### src/rtl/tile_collision_detector.sv
// Scans the level tiles bordering a sprite's bounding box and reports which directions are blocked.
// Optional build macro PLATFORM_TILE_EN: tile code 4'hF becomes a one-way platform (solid only from above).
module tile_collision_detector #(
    parameter int TILE_SHIFT   = 3,
    parameter int LEVEL_COLS   = 2048,
    parameter int LEVEL_ROWS   = 15,
    parameter int READ_LATENCY = 1
) (
    input  logic        clock,
    input  logic        resetn,
    input  logic        enable,
    input  logic [31:0] x_location,
    input  logic [6:0]  y_location,
    input  logic [4:0]  width,
    input  logic [4:0]  height,
    output logic [14:0] level_address,
    input  logic [3:0]  tile_code,
    output logic        left,
    output logic        right,
    output logic        up,
    output logic        down,
    output logic        done
);

    typedef enum logic [1:0] {IDLE, ISSUE, DRAIN, DONE} state_t;

    typedef struct packed {
        logic        forced;
        logic [14:0] addr;
    } probe_t;

    // Probes 0-1 left, 2-3 right, 4-5 up, 6-7 down; the direction is the index's upper two bits.
    function automatic probe_t probe_at(input logic [31:0] x, input logic [6:0] y,
                                        input logic [4:0] w, input logic [4:0] h,
                                        input logic [2:0] k);
        logic [32:0] xr;
        logic [32:0] xm1;
        logic [8:0]  yb;
        logic [8:0]  ym1;
        logic [32:0] px;
        logic [8:0]  py;
        logic [32:0] col;
        logic [8:0]  row;
        logic        edge_oor;
        probe_t      p;
        xr  = {1'b0, x} + 33'(w);
        xm1 = {1'b0, x} - 33'd1;
        yb  = {2'b00, y} + 9'(h);
        ym1 = {2'b00, y} - 9'd1;
        px = {1'b0, x};
        py = {2'b00, y};
        edge_oor = 1'b0;
        case (k)
            3'd0: begin px = xm1; edge_oor = (x == 32'd0); end
            3'd1: begin px = xm1; py = yb - 9'd1; edge_oor = (x == 32'd0); end
            3'd2: px = xr;
            3'd3: begin px = xr; py = yb - 9'd1; end
            3'd4: begin py = ym1; edge_oor = (y == 7'd0); end
            3'd5: begin px = xr - 33'd1; py = ym1; edge_oor = (y == 7'd0); end
            3'd6: py = yb;
            default: begin px = xr - 33'd1; py = yb; end
        endcase
        col = px >> TILE_SHIFT;
        row = py >> TILE_SHIFT;
        // Column is range-checked at full width so far-right positions never alias onto column 0.
        p.forced = edge_oor || (col >= 33'(LEVEL_COLS)) || (row >= 9'(LEVEL_ROWS));
        p.addr   = p.forced ? 15'd0 : 15'(32'(row) * 32'(LEVEL_COLS) + 32'(col));
        return p;
    endfunction

    state_t      state;
    logic [2:0]  k;
    logic [1:0]  drain_cnt;
    logic [31:0] cap_x;
    logic [6:0]  cap_y;
    logic [4:0]  cap_w;
    logic [4:0]  cap_h;
    logic [3:0]  shadow;

    logic [READ_LATENCY:0] pipe_valid;
    logic [READ_LATENCY:0] pipe_forced;
    logic [1:0]            pipe_dir [0:READ_LATENCY];

    probe_t     first_probe;
    probe_t     next_probe;
    logic [2:0] k_next;
    logic       tile_solid;

    assign k_next      = k + 3'd1;
    assign first_probe = probe_at(x_location, y_location, width, height, 3'd0);
    assign next_probe  = probe_at(cap_x, cap_y, cap_w, cap_h, k_next);

    always_comb begin
        tile_solid = (tile_code != 4'd0);
`ifdef PLATFORM_TILE_EN
        if (tile_code == 4'hF && pipe_dir[READ_LATENCY] != 2'd3)
            tile_solid = 1'b0;
`else
`endif
    end

    // The pipe tracks each issued probe so its data is taken exactly READ_LATENCY cycles after the address.
    always_ff @(posedge clock) begin
        if (!resetn) begin
            state         <= IDLE;
            k             <= 3'd0;
            drain_cnt     <= 2'd0;
            level_address <= 15'd0;
            cap_x         <= 32'd0;
            cap_y         <= 7'd0;
            cap_w         <= 5'd0;
            cap_h         <= 5'd0;
            shadow        <= 4'd0;
            left          <= 1'b0;
            right         <= 1'b0;
            up            <= 1'b0;
            down          <= 1'b0;
            done          <= 1'b0;
            pipe_valid    <= '0;
            pipe_forced   <= '0;
            for (int i = 0; i <= READ_LATENCY; i++)
                pipe_dir[i] <= 2'd0;
        end else begin
            for (int i = READ_LATENCY; i > 0; i--) begin
                pipe_valid[i]  <= pipe_valid[i-1];
                pipe_forced[i] <= pipe_forced[i-1];
                pipe_dir[i]    <= pipe_dir[i-1];
            end
            pipe_valid[0] <= 1'b0;

            if (pipe_valid[READ_LATENCY] && (pipe_forced[READ_LATENCY] || tile_solid))
                shadow[pipe_dir[READ_LATENCY]] <= 1'b1;

            case (state)
                IDLE: begin
                    done          <= 1'b0;
                    level_address <= 15'd0;
                    if (enable) begin
                        cap_x          <= x_location;
                        cap_y          <= y_location;
                        cap_w          <= width;
                        cap_h          <= height;
                        shadow         <= 4'd0;
                        k              <= 3'd0;
                        level_address  <= first_probe.addr;
                        pipe_valid[0]  <= 1'b1;
                        pipe_forced[0] <= first_probe.forced;
                        pipe_dir[0]    <= 2'd0;
                        state          <= ISSUE;
                    end
                end
                ISSUE: begin
                    if (!enable) begin
                        state         <= IDLE;
                        level_address <= 15'd0;
                        pipe_valid    <= '0;
                    end else if (k == 3'd7) begin
                        state         <= DRAIN;
                        level_address <= 15'd0;
                        drain_cnt     <= 2'd0;
                    end else begin
                        level_address  <= next_probe.addr;
                        pipe_valid[0]  <= 1'b1;
                        pipe_forced[0] <= next_probe.forced;
                        pipe_dir[0]    <= k_next[2:1];
                        k              <= k_next;
                    end
                end
                DRAIN: begin
                    if (!enable) begin
                        state      <= IDLE;
                        pipe_valid <= '0;
                    end else if (drain_cnt == 2'(READ_LATENCY)) begin
                        state <= DONE;
                        left  <= shadow[0];
                        right <= shadow[1];
                        up    <= shadow[2];
                        down  <= shadow[3];
                        done  <= 1'b1;
                    end else begin
                        drain_cnt <= drain_cnt + 2'd1;
                    end
                end
                default: begin
                    if (!enable) begin
                        state <= IDLE;
                        done  <= 1'b0;
                    end
                end
            endcase
        end
    end

endmodule

### config.mk
export PLATFORM = asap7
export DESIGN_NAME = tile_collision_detector
export DESIGN_NICKNAME = d
export VERILOG_FILES = /design/src/rtl/tile_collision_detector.sv
export SDC_FILE = /design/constraint.sdc
export NUM_CORES = 1
export LEC_CHECK = 0
export CAP_MARGIN = 40
export CORE_AREA = 1.2 1.2 15.8 16
export CORNER = WC
export DETAILED_ROUTE_END_ITERATION = 10
export DIE_AREA = 0 0 17 17.2
export DONT_BUFFER_PORTS = 1
export GPL_TIMING_DRIVEN = 0
export HOLD_SLACK_MARGIN = 10.0
export PLACE_DENSITY_LB_ADDON = 0.15
export SLEW_MARGIN = 20
export SYNTH_ARGS = -nofsm -noshare
export SYNTH_HDL_FRONTEND = slang
export SYNTH_SLANG_ARGS = --single-unit
### constraint.sdc
# times in ps, capacitances in fF
create_clock -name clock -period 870 [get_ports clock]
set_clock_uncertainty 10 [all_clocks]
set_input_delay 87 -clock clock [delete_from_list [all_inputs] [get_ports clock]]
set_output_delay 87 -clock clock [all_outputs]
set_load 0.5 [all_outputs]
### After elaboration in Yosys (flattened, before gate mapping)

Memories as Yosys holds them, arrays and structs flattened.
Index checks and enable logic that the tools add are counted.

| word-level totals | value |
|---|---|
| register bits | 84 |
| bits in latches | 0 |
| memory bits (writable) | 4 |
| memory bits (read-only) | 0 |
| bits of input ports | 56 |
| memories | 1 |

Memory list:

| name | words | width | rd ports | clocked after Yosys merged registers in | write ports | RTL line | RTL |
|---|---|---|---|---|---|---|---|
| pipe_dir | 2 | 2 | 2 | 0 | 2 | 82 | `logic [1:0] pipe_dir [0:READ_LATENCY];` |

| cells by class | value |
|---|---|
| add/sub/neg operators | 11 |
| multipliers | 0 |
| div/mod/pow operators | 0 |
| $lt $le $gt $ge | 6 |
| eq/ne operators | 21 |
| shifts and indexed selects | 0 |
| multiplexer cells | 56 |
| bitwise operators | 5 |
| reductions and logical operators | 27 |

Operator list:

| cell | number |
|---|---|
| case mux 33 bit (3 select lines) | 1 |
| two-way mux 15 bit | 5 |
| subtractor 32 x 1 -> 33 bit, second input constant | 2 |
| zero test 32 bit | 2 |
| >= comparator 30 x 12 -> 1 bit, second input constant | 2 |
| adder 32 x 5 -> 33 bit | 1 |
| subtractor 33 x 1 -> 33 bit, second input constant | 1 |
| adder 15 bit | 2 |
| case mux 15 bit (2 select lines) | 1 |
| two-way mux 2 bit | 14 |
| case mux 9 bit (3 select lines) | 1 |
| two-way mux 1 bit | 19 |
| != test 2 bit, second input constant | 7 |
| == test 3 bit, second input constant | 4 |
| two-way mux 4 bit | 3 |
| AND reduction 4 bit | 3 |
| OR reduction 2 bit | 6 |
| two-way mux 3 bit | 3 |
| subtractor 8 x 1 -> 9 bit, second input constant | 1 |
| adder 7 x 5 -> 8 bit | 1 |
| subtractor 7 x 1 -> 8 bit, second input constant | 1 |
| zero test 7 bit | 1 |
| == test 3 x 2 -> 1 bit, second input constant | 2 |
| >= comparator 6 x 4 -> 1 bit, second input constant | 1 |
| other kinds (29) | 42 |

### Longest topological paths before layout

Gate-level depths: netlist (run 1).

| depth | value |
|---|---|
| depth in word-level cells | 11 |
| gate-level depth with buffers | 20 |

### Least setup slack after synthesis (run 1)

OpenSTA, ideal clock, no wires.

| timing path | value |
|---|---|
| kind | reg2reg |
| start | register cap_y[0] |
| end | register level_address[13] |
| setup time | 28.2 ps |
| data arrival time | 917.3 ps |
| data required time | 831.8 ps |
| path slack | -85.6 ps |
| stages on the path, launching flop included | 20 |
| buffers on the path | 2 |
| clock period less this slack | 955.6 ps |
| cells stage by stage | DFFHQNx1 -> OR2x2 -> FAx1 -> INVx1 -> MAJx2 -> MAJx2 -> INVx1 -> FAx1 -> AND3x1 -> OA21x2 -> OA211x2 -> BUFx2 -> OR3x1 -> OA221x2 -> AND4x1 -> AND4x1 -> AND4x2 -> BUFx6f -> OA211x2 -> OA21x2 |

| between the ends | value |
|---|---|
| word-level cells in the longest chain between the ends | 9 |

RTL lines:

| what | RTL line | RTL |
|---|---|---|
| start, declared | 75 | `logic [6:0] cap_y;` |
| start signal, assigned | 140 | `cap_y <= y_location;` |
| parallel branches: the longest is 5 deep, another holds adder 15 bit | n/a |  |
| two-way mux 15 bit (*) | 67 | `p.addr = p.forced ? 15'd0 : 15'(32'(row) * 32'(LEVEL_COLS) + 32'(col));` |
| two-way mux 15 bit (*) | 157 | `end else if (k == 3'd7) begin` |
| two-way mux 15 bit (*) | 153 | `if (!enable) begin` |
| case mux 15 bit (2 select lines) (*) | 134 | `case (state)` |
| end signal, assigned | 145 | `level_address <= first_probe.addr;` |
| end signal, assigned | 162 | `level_address <= next_probe.addr;` |
| end, declared | 16 | `output logic [14:0] level_address,` |

Mark *: on every way between the ends.
A chain may end at the register's enable or synchronous reset.

### Final worst setup path (run 1)

| timing path | value |
|---|---|
| start | register cap_w[0] |
| end | register level_address[14] |

| between the ends | value |
|---|---|
| word-level cells in the longest chain between the ends | 10 |

RTL lines:

| what | RTL line | RTL |
|---|---|---|
| start, declared | 76 | `logic [4:0] cap_w;` |
| start signal, assigned | 141 | `cap_w <= width;` |
| adder 32 x 5 -> 33 bit (*) | 46 | `xr = {1'b0, x} + 33'(w);` |
| subtractor 33 x 1 -> 33 bit | 59, 61 |  |
| case mux 33 bit (3 select lines) (*) | 53 | `case (k)` |
| >= comparator 30 x 12 -> 1 bit | 66 | `p.forced = edge_oor \|\| (col >= 33'(LEVEL_COLS)) \|\| (row >= 9'(LEVEL_ROWS));` |
| logical OR 1 bit (2 in a row) | 66 |  |
| two-way mux 15 bit (*) | 67 |  |
| two-way mux 15 bit (*) | 157 |  |
| two-way mux 15 bit (*) | 153 |  |
| case mux 15 bit (2 select lines) (*) | 134 |  |

Every way passes the cells marked *; elsewhere a longest branch is shown, timed or not.

==> flow_summary.json, run 1 <==
{
  "status": "complete, but fails checks",
  "violations": "setup timing",
  "setup_ws_ps": -68.8,
  "reg2reg_depth": 19,
  "diodes": 0,
  "regToRegEndpoint": "level_address[14]$_SDFFE_PN0P_",
  "drive_above_1_share_pct": 47.2,
  "p_sw_share_pct": 32.5,
  "cp.required_ps": 960,
  "cts-hold-fix-buffers": 0,
  "rows": 54,
  "worstHoldPathCells": 2,
  "synthToLayoutAreaGrowth_pct": 7.26,
  "hold_violations": 0,
  "finalCriticalPeriod_ps": 939,
  "worstMarginPinSlew_ps": 113,
  "utilization_pct": 61.0,
  "synthesis.nets": 1099,
  "setup_viol": 15,
  "maxCapViolCount": 0,
  "p_leak_nw": 1660,
  "firstDrtPassIters": 4,
  "final_max_slew_viol_count": 0,
  "clkSlewWorstSetupHoldPaths_ps": 46,
  "route.detailed.drc": 0,
  "p_clk_share_pct": 23.6,
  "rsz0062_at_grt": "yes",
  "numPortBuffers": 0,
  "dp_cells": 1143,
  "synth_top_flop_cell": "DFFHQNx1",
  "totalWireLength_um": 3110,
  "ys_seq_elements": 88,
  "end_kind": "flop",
  "clock_sinks": 88,
  "routed_via_density": 8.25,
  "die_h_um": 17.2,
  "initial_core_util_pct": 56.9,
  "synthTopCellsByArea": "DFFHQNx1 (21%), OA211x2 (8.4%), BUFx2 (7.5%), XNOR2x2 (6.8%), OA21x2 (4.7%)",
  "grt_max_degree": 16,
  "synth_cell_types": 46,
  "netlist_area_sq_um": 121,
  "power_mw": 0.265,
  "cp.arrival_ps": 1028,
  "syn_inst": 1035,
  "fmax_mhz": 1070,
  "power.switching_mw": 0.0863,
  "cts_root_buf": "BUFx4",
  "path_cells": "NOR2x1 -> FAx1 -> BUFx3 -> AO21x1 -> AO21x2 -> AO21x1 -> XNOR2x2 -> OA33x2 -> OR4x1 -> BUFx3 -> OAI21x1 -> AO21x1 -> NAND3x1 -> FAx1 -> FAx1 -> XNOR2x2 -> XNOR2x2 -> OA211x2 -> OA21x2",
  "cpMaxStageDelayCell": "DFFHQNx1",
  "grt_pass1_wl_um": 4650,
  "setup-tns-final_ps": -921,
  "hp-start": "enable",
  "die_area_sq_um": 292,
  "die_w_um": 17,
  "whs_ps": 15.5,
  "grt_pass1_vias": 8576,
  "cts_inserted_buffers": 9,
  "wl_m3_um": 1480,
  "core_sq_um": 212,
  "reg2reg_slack_ps": -69,
  "syn_avg_cell_area_sq_um": 0.116,
  "worstSetupStartpoint": "cap_w[0]$_SDFFE_PN0P_",
  "yosysTopAreaCell": "DFFHQNx1",
  "drt-initial-drc-count": 212,
  "wirelength_m2_um": 1130,
  "critPathKind": "reg2reg",
  "seqPwrFrac_pct": 39.0,
  "overflow": 0,
  "synth_warnings": 1,
  "clk_latency_ps": 102,
  "ant_nets": 0,
  "gr-usage-all-layers_pct": 12.6,
  "timing.rr.start": "cap_w[0]$_SDFFE_PN0P_",
  "nets": 1149,
  "start_kind": "flop",
  "intPower_mw": 0.177,
  "globalplace.congestion": 0.611,
  "synthArstFlopShare_pct": 0,
  "wl_per_cell_um": 2.59,
  "synth_top_area_share_pct": 21.3,
  "min_to": "state[1]$_SDFFE_PN0P_",
  "seq_area_frac_synth_pct": 21.3,
  "dp_hpwl_um": 2390,
  "p_comb_share_pct": 37.4,
  "vdd.ir_drop.worst_mv": 0.801,
  "clockBufferDepth": 2,
  "power_density_mw_per_mm2": 2050,
  "wl_m4_um": 430,
  "cts_tree": "done",
  "io_pins": 76,
  "slew-limit-headroom_pct": 64.7,
  "period_share_pct": 108,
  "critPathMaxFanout": 6,
  "cts_htree_levels": 3,
  "slowest_delay_ps": 94,
  "stdcell_count": 1197,
  "via_count": 9877,
  "hold_class": "in2reg"
}
## cell usage in the layout, fill, tap and decap left out, drive strengths merged
cell type and count:
AND2 34, AND3 31, AND4 42, AND5 5
AO21 52, AO22 2, AO221 7, AO31 2
AO32 7, AO33 1, AOI21 11, AOI211 9
AOI22 2, AOI221 1, BUF 187, DFFHQN 88
FA 8, INV 97, MAJ 3, NAND2 58
NAND3 1, NOR2 22, NOR3 6, OA21 55
OA211 87, OA22 3, OA221 2, OA222 4
OA31 6, OA33 1, OAI21 36, OAI22 2
OR2 46, OR3 55, OR4 33, OR5 11
XNOR2 53, XOR2 19
## per-layer routing
| metal | global-route usage [%] | up-vias | share of wire, % |
|---|---|---|---|
| M1 | - | 3704 | - |
| M2 | 30.1 | 5344 | 36 |
| M3 | 24.9 | 748 | 48 |
| M4 | 4.35 | 73 | 14 |
| M5 | 2.14 | 8 | 2.1 |
| M6 | 0 | 0 | 0.097 |
| M7 | 0 | - | 0 |
## worst max path at each step
stage,cells past startpoint,endpoint
after floorplan,18,level_address[14]$_SDFFE_PN0P_
after global placement,19,level_address[14]$_SDFFE_PN0P_
after detailed placement,19,level_address[14]$_SDFFE_PN0P_
after CTS,17,level_address[14]$_SDFFE_PN0P_
after global routing,19,level_address[14]$_SDFFE_PN0P_
final,19,level_address[14]$_SDFFE_PN0P_
## worst max-delay path, delay by kind of cell (launching register included)
family	cells	cell delay [ps]
compound gates	8	346
xor+xnor	3	165
fa+ha+maj	3	126
simple gates	3	118
flops	1	94
buf+inv	2	78
## power groups by stage
stage          combinational, mW  sequential [mW]  clock (mW)
3_5_place_dp              0.0929            0.108           0
3_3_place_gp              0.0927            0.108           0
4_1_cts                   0.0971            0.103      0.0632
2_1_floorplan             0.0823            0.107           0
6_report                  0.0991            0.103      0.0627
5_1_grt                    0.102            0.104      0.0655
## area by class of cell
class	count	area, sq um
flip-flops and latches	88	25.7
inverters	92	4.08
well taps	108	3.15
fillers	1223	82.5
clock inverters	5	0.467
repair buffers	39	3.34
clock buffers	10	1.36
multi-input cells	717	80.3
plain buffers	138	10.9
## state kept, by name, summed over array words and instances (netlist names), 2 cells and up
| register | count |
|---|---|
| shadow | 4 |
| cap_y | 7 |
| pipe_valid | 2 |
| cap_x | 32 |
| drain_cnt | 2 |
| level_address | 15 |
| cap_w | 5 |
| pipe_dir | 4 |
| cap_h | 5 |
| state | 2 |
| pipe_forced | 2 |
| k | 3 |
## cells in the mapped netlist, types with 33 or more instances
library cell	number
AND2x2	34
BUFx2	124
OR3x1	55
INVx1	91
AND4x1	40
AO21x1	52
NAND2x1	58
XNOR2x2	51
OA211x2	87
OAI21x1	36
OR2x2	46
DFFHQNx1	88
OR4x1	33
OA21x2	55
## kinds of logic after synthesis
| logic type | share of synthesized area, % |
|---|---|
| AOI/OAI and AO/OA | 28.2 |
| xor gates and xnor gates | 9.63 |
| adders and majority gates | 1.68 |
| buffers and inverters | 12.2 |
| DFF | 21.3 |
| and+or+nand+nor | 27.0 |
## stage by stage
stage	area (sq um)	worst slack, ps
2_1_floorplan	121	-56.2
3_3_place_gp	124	-121
3_5_place_dp	124	-125
4_1_cts	129	-73.7
5_1_grt	129	-90.8
6_report	129	-68.8
## what timing repair did
action | CTS | global route
pin swaps | 23 | 18
cloned | 1 | 0
setup endpoints to repair | 16 | 16
setup buffers | 33 | 5
gates resized for setup | 11 | 2
No activity file was read; power rests on OpenSTA's default activity.
==> run 2, diff against run 1 <==
CELL_PAD_IN_SITES_DETAIL_PLACEMENT = 0   (was not set)
CELL_PAD_IN_SITES_GLOBAL_PLACEMENT = 1   (was not set)
CORE_AREA = 1.2 1.2 17.7 17.9   (was 1.2 1.2 15.8 16)
DIE_AREA = 0 0 18.9 19.1   (was 0 0 17 17.2)
GPL_TIMING_DRIVEN = not set   (was 0)
==> flow_summary.json, run 2 (synthesized netlist as in run 1, its figures left out) <==
{
  "status": "complete, but fails checks",
  "violations": "setup timing",
  "cpMaxStageDelayCell": "DFFHQNx1",
  "clock_sinks": 88,
  "dp_hpwl_um": 2460,
  "pre_cts_ws_ps": -69.9,
  "reg.largest.list": "cap_x x32, level_address x15, cap_y x7",
  "io_pins": 76,
  "gr-usage-all-layers_pct": 10.3,
  "hold_class": "in2reg",
  "final_max_slew_viol_count": 0,
  "overflow": 0,
  "die_h_um": 19.1,
  "hold_violations": 0,
  "reg2reg_depth": 18,
  "timing.rr.start": "cap_w[0]$_SDFFE_PN0P_",
  "wirelength_m2_um": 1300,
  "fmax_mhz": 1090,
  "setup_ws_ps": -45.9,
  "p_leak_nw": 1660,
  "fillers": 1465,
  "worstSetupStartpoint": "cap_w[0]$_SDFFE_PN0P_",
  "worstMarginPinSlew_ps": 214,
  "grt_pass1_wl_um": 4700,
  "grt_pass1_vias": 8569,
  "synthToLayoutAreaGrowth_pct": 8.80,
  "finalCriticalPeriod_ps": 916,
  "cp.arrival_ps": 1007,
  "die_area_sq_um": 361,
  "globalplace.congestion": 0.604,
  "core_sq_um": 270,
  "mostFrequentLayoutCells": "BUFx2 (159), INVx1 (89), OA211x2 (87), DFFHQNx1 (87), NAND2x1 (58)",
  "slowest_delay_ps": 91,
  "vdd.ir_drop.worst_mv": 0.999,
  "cts_root_buf": "BUFx4",
  "firstDrtPassIters": 4,
  "dp_cells": 1168,
  "route.detailed.drc": 0,
  "nets": 1162,
  "path_cells": "NOR2x1 -> FAx1 -> BUFx3 -> OA22x2 -> AO21x2 -> AO21x1 -> XNOR2x2 -> OA33x2 -> OR4x1 -> OR3x1 -> AO21x1 -> NAND3x1 -> FAx1 -> FAx1 -> XNOR2x2 -> XNOR2x2 -> OA211x2 -> OA21x2",
  "wl_m3_um": 1530,
  "reg2reg_slack_ps": -46,
  "clkSlewWorstSetupHoldPaths_ps": 50,
  "diodes": 0,
  "maxCapViolCount": 0,
  "drive_above_1_share_pct": 48.0,
  "grt_max_degree": 77,
  "setup_viol": 16,
  "die_w_um": 18.9,
  "critPathKind": "reg2reg",
  "totalWireLength_um": 3180,
  "numPortBuffers": 0,
  "cts_htree_levels": 3,
  "rows": 61,
  "initial_core_util_pct": 44.6,
  "power_density_mw_per_mm2": 2000,
  "cp.depth": 18,
  "end_kind": "flop",
  "hp-start": "y_location[1]",
  "period_share_pct": 105,
  "clockBufferDepth": 2,
  "clk_latency_ps": 101,
  "cts_tree": "done",
  "cts_inserted_buffers": 9,
  "via_count": 9688,
  "ant_nets": 0,
  "final_common_cell": "BUFx2",
  "stdcell_count": 1225,
  "wl_m4_um": 288,
  "cp_top_family": "compound AO/OA/AOI/OAI gates",
  "slew-limit-headroom_pct": 33.1,
  "rsz0062_at_grt": "yes",
  "path_buf_inv": 1,
  "critPathMaxFanout": 5,
  "routed_via_density": 7.91,
  "wl_per_cell_um": 2.60,
  "largest_register": "cap_x",
  "worstHoldPathCells": 2,
  "cp.required_ps": 961,
  "largest_register_ffs": 32,
  "start_kind": "flop",
  "drt-initial-drc-count": 227
}
-- run 2: what timing repair did --
| action | CTS | global route |
|---|---|---|
| setup buffers | 8 | 3 |
| hold buffers | 28 | 0 |
| endpoints found under the setup margin | 16 | 16 |
| pin swaps | 14 | 13 |
| hold endpoints to repair | 80 | 0 |
-- run 2: cell type report --
type                       instances  area (sq um)  share of cell area [%]
multi-input combinational        717          80.5                    61.4
sequential                        88          25.7                    19.6
timing repair buffer             190          15.5                    11.8
inverter                          92          4.08                    3.11
tap                              122          3.56                    2.71
clock buffer                      10          1.04                   0.790
clock inverter                     6         0.787                   0.600
-- run 2: per-layer routing --
metal | share of wire [%] | vias to the layer above | global-route usage (%)
M6 | 0 | 0 | 0
M1 | - | 3732 | -
M3 | 48 | 487 | 20.9
M7 | 0 | - | 0
M5 | 1.9 | 0 | 1.62
M2 | 41 | 5414 | 24.2
M4 | 9.1 | 55 | 3.18
-- run 2: final timing paths --
| check | end |
|---|---|
| worst max-delay path | level_address[14]$_SDFFE_PN0P_ |
| worst min register to register | pipe_dir[1][0]$_SDFF_PN0_ |
| worst min-delay path | cap_y[1]$_SDFFE_PN0P_ |
| worst max register to register | level_address[14]$_SDFFE_PN0P_ |
-- run 2: stage by stage --
step | setup TNS (ps) | instance area (sq um) | utilization [%] | total power, mW | hold slack, ps
2_1_floorplan | -703 | 121 | - | 0.189 | 80.5
3_3_place_gp | -905 | 125 | 46.3 | 0.202 | 81.1
3_5_place_dp | -1019 | 125 | 46.3 | 0.202 | 81.6
4_1_cts | -429 | 130 | 48.1 | 0.261 | 14.8
5_1_grt | -841 | 131 | 48.5 | 0.270 | 10.9
6_report | -498 | 131 | 48.5 | 0.262 | 18.9
-- run 2: where the power goes --
part	internal, mW	switching (mW)
clock network	0.0200	0.0386
registers	0.0987	0.00496
logic	0.0531	0.0451
total	0.172	0.0886
-- run 2: worst reg2reg max path, delay by kind of cell (launching register included) --
kind	cells	stage delay (ps)
AO/OA/AOI/OAI	7	317
XOR/XNOR	3	162
adder cells (fa/ha/maj)	3	121
buffers and inverters	1	44
flip-flops	1	91
AND/OR/NAND/NOR	4	175
==> run 3, diff against run 2 <==
CORE_AREA = 1.2 1.2 16.7 16.9   (was 1.2 1.2 17.7 17.9)
DIE_AREA = 0 0 17.9 18.1   (was 0 0 18.9 19.1)
clock period = 1020 ps   (was 870 ps; I/O delays follow)
==> flow_summary.json, run 3 (synthesized netlist as in run 1, its figures left out) <==
{
  "period_share_pct": 98.6,
  "p_leak_nw": 1430,
  "cts_inserted_buffers": 9,
  "critPathMaxFanout": 6,
  "setup-tns-final_ps": 0,
  "largest_register_ffs": 32,
  "status": "completed",
  "io_pins": 76,
  "cts_tree": "done",
  "cpMostUsedCell": "AO21x1",
  "pre_cts_ws_ps": 29.2,
  "cp.required_ps": 1090,
  "mostFrequentLayoutCells": "INVx1 (91), OA211x2 (87), DFFHQNx1 (87)",
  "critPathKind": "reg2reg",
  "nets": 1038,
  "diodes": 0,
  "slew-limit-headroom_pct": 26.7,
  "hold_violations": 0,
  "routed_via_density": 8.56,
  "final_common_cell": "INVx1",
  "synthToLayoutAreaGrowth_pct": 0.387,
  "drive_above_1_share_pct": 40.9,
  "ant_nets": 0,
  "via_count": 9358,
  "path_cells": "INVx1 -> FAx1 -> AO21x1 -> AO21x1 -> AO21x1 -> XNOR2x2 -> OA33x2 -> OR4x1 -> OR3x1 -> AO21x1 -> NAND3x1 -> FAx1 -> FAx1 -> XNOR2x2 -> XNOR2x2 -> OA211x2 -> OA21x2",
  "final_max_slew_viol_count": 0,
  "grt_pass1_wl_um": 4530,
  "min_to": "pipe_dir[0][0]$_SDFFCE_PN0P_",
  "die_area_sq_um": 324,
  "clock_sinks": 88,
  "maxCapViolCount": 0,
  "reg2reg_depth": 17,
  "setup_ws_ps": 14.0,
  "die_h_um": 18.1,
  "core_sq_um": 238,
  "clk_latency_ps": 102,
  "cts_root_buf": "BUFx4",
  "reg.largest.list": "cap_x x32, level_address x15, cap_y x7",
  "rows": 57,
  "cts_htree_levels": 3,
  "globalplace.congestion": 0.598,
  "end_kind": "flop",
  "overflow": 0,
  "fmax_mhz": 994,
  "finalCriticalPeriod_ps": 1006,
  "gr-usage-all-layers_pct": 10.9,
  "reg2reg_slack_ps": 14,
  "cp_top_family": "compound AO/OA/AOI/OAI gates",
  "power_density_mw_per_mm2": 1840,
  "worstHoldPathCells": 2,
  "path_buf_inv": 1,
  "grt_max_degree": 79,
  "cpMaxStageDelayCell": "DFFHQNx1",
  "timing.rr.start": "cap_w[1]$_SDFFE_PN0P_",
  "numPortBuffers": 0,
  "die_w_um": 17.9,
  "start_kind": "flop",
  "slowest_delay_ps": 99,
  "rsz0062_at_grt": "no",
  "wl_per_cell_um": 2.72,
  "dp_hpwl_um": 2280,
  "vdd.ir_drop.worst_mv": 1.20,
  "largest_register": "cap_x",
  "route.detailed.drc": 0,
  "firstDrtPassIters": 4,
  "regToRegEndpoint": "level_address[14]$_SDFFE_PN0P_",
  "initial_core_util_pct": 50.7,
  "cp.arrival_ps": 1076,
  "hold_class": "in2reg",
  "setup_viol": 0,
  "grt_pass1_vias": 8274,
  "clkSlewWorstSetupHoldPaths_ps": 49,
  "worstMarginPinSlew_ps": 234,
  "clockBufferDepth": 2,
  "drt-initial-drc-count": 247,
  "hp-start": "resetn",
  "totalWireLength_um": 2970
}
run 3: changes by cell type in the layout (fill, tap and decap cells not counted), moves of 3 or more:
cell	delta
BUFx2	-95
BUFx3	-12
AND2x4	-3
AND2x2	+3
CKINVDCx6p67	+3
BUFx6f	-15
run 3: cell type report:
cell class                 count  area, sq um
clock buffer                  10         1.36
clock inverter                 6         1.60
fill                        1293          117
inverter                      92         4.05
multi-input combinational    717         80.1
sequential                    88         25.7
tap                          114         3.32
timing repair buffer          66         4.87
run 3: per-stage QoR:
| step | cell area, sq um | utilization, % | hold slack [ps] | std cells | power (mW) |
|---|---|---|---|---|---|
| CTS | 121 | 50.8 | 10.8 | 1091 | 0.222 |
| global placement | 116 | 48.8 | 83.7 | 1049 | 0.163 |
| finish | 121 | 50.9 | 13.8 | 1093 | 0.222 |
| floorplan | 121 | - | 80.5 | 1035 | 0.161 |
| detailed placement | 116 | 48.8 | 83.9 | 1049 | 0.164 |
| global route | 121 | 50.9 | 10.2 | 1093 | 0.228 |
run 3: timing repair:
action,in CTS,in global routing
resized for setup,0,0
endpoints found under the hold margin,37,2
setup endpoints to repair,0,14
hold buffers,26,1
setup buffers,0,1
run 3: report_power, final:
| group | switching, mW | total [mW] | leakage, nW | internal, mW |
|---|---|---|---|---|
| sequential | 0.00592 | 0.0904 | 238 | 0.0842 |
| clock | 0.0346 | 0.0593 | 38.9 | 0.0247 |
| combinational | 0.0335 | 0.0726 | 1150 | 0.0379 |
| total | 0.0740 | 0.222 | 1430 | 0.147 |
run 3: worst max path at each step:
stage / start / to / slack, ps / depth (start not counted)
after floorplan: cap_y[0]$_SDFFE_PN0P_ / level_address[13]$_SDFFE_PN0P_ / 64 / 19
after global placement: cap_w[1]$_SDFFE_PN0P_ / level_address[14]$_SDFFE_PN0P_ / 44 / 17
after detailed placement: cap_w[1]$_SDFFE_PN0P_ / level_address[14]$_SDFFE_PN0P_ / 29 / 17
after CTS: cap_w[1]$_SDFFE_PN0P_ / level_address[14]$_SDFFE_PN0P_ / 20 / 17
after global routing: cap_w[1]$_SDFFE_PN0P_ / level_address[8]$_SDFFE_PN0P_ / 0.09 / 16
final: cap_w[1]$_SDFFE_PN0P_ / level_address[14]$_SDFFE_PN0P_ / 14 / 17
run 3: per-layer routing:
layer | global-route usage (%) | routed length (um) | vias to the layer above
M1 | - | - | 3483
M2 | 25.5 | 1160 | 5262
M3 | 22.3 | 1480 | 562
M4 | 3.18 | 281 | 51
M5 | 1.72 | 55 | 0
M6 | 0 | 0 | 0
M7 | 0 | 0 | -
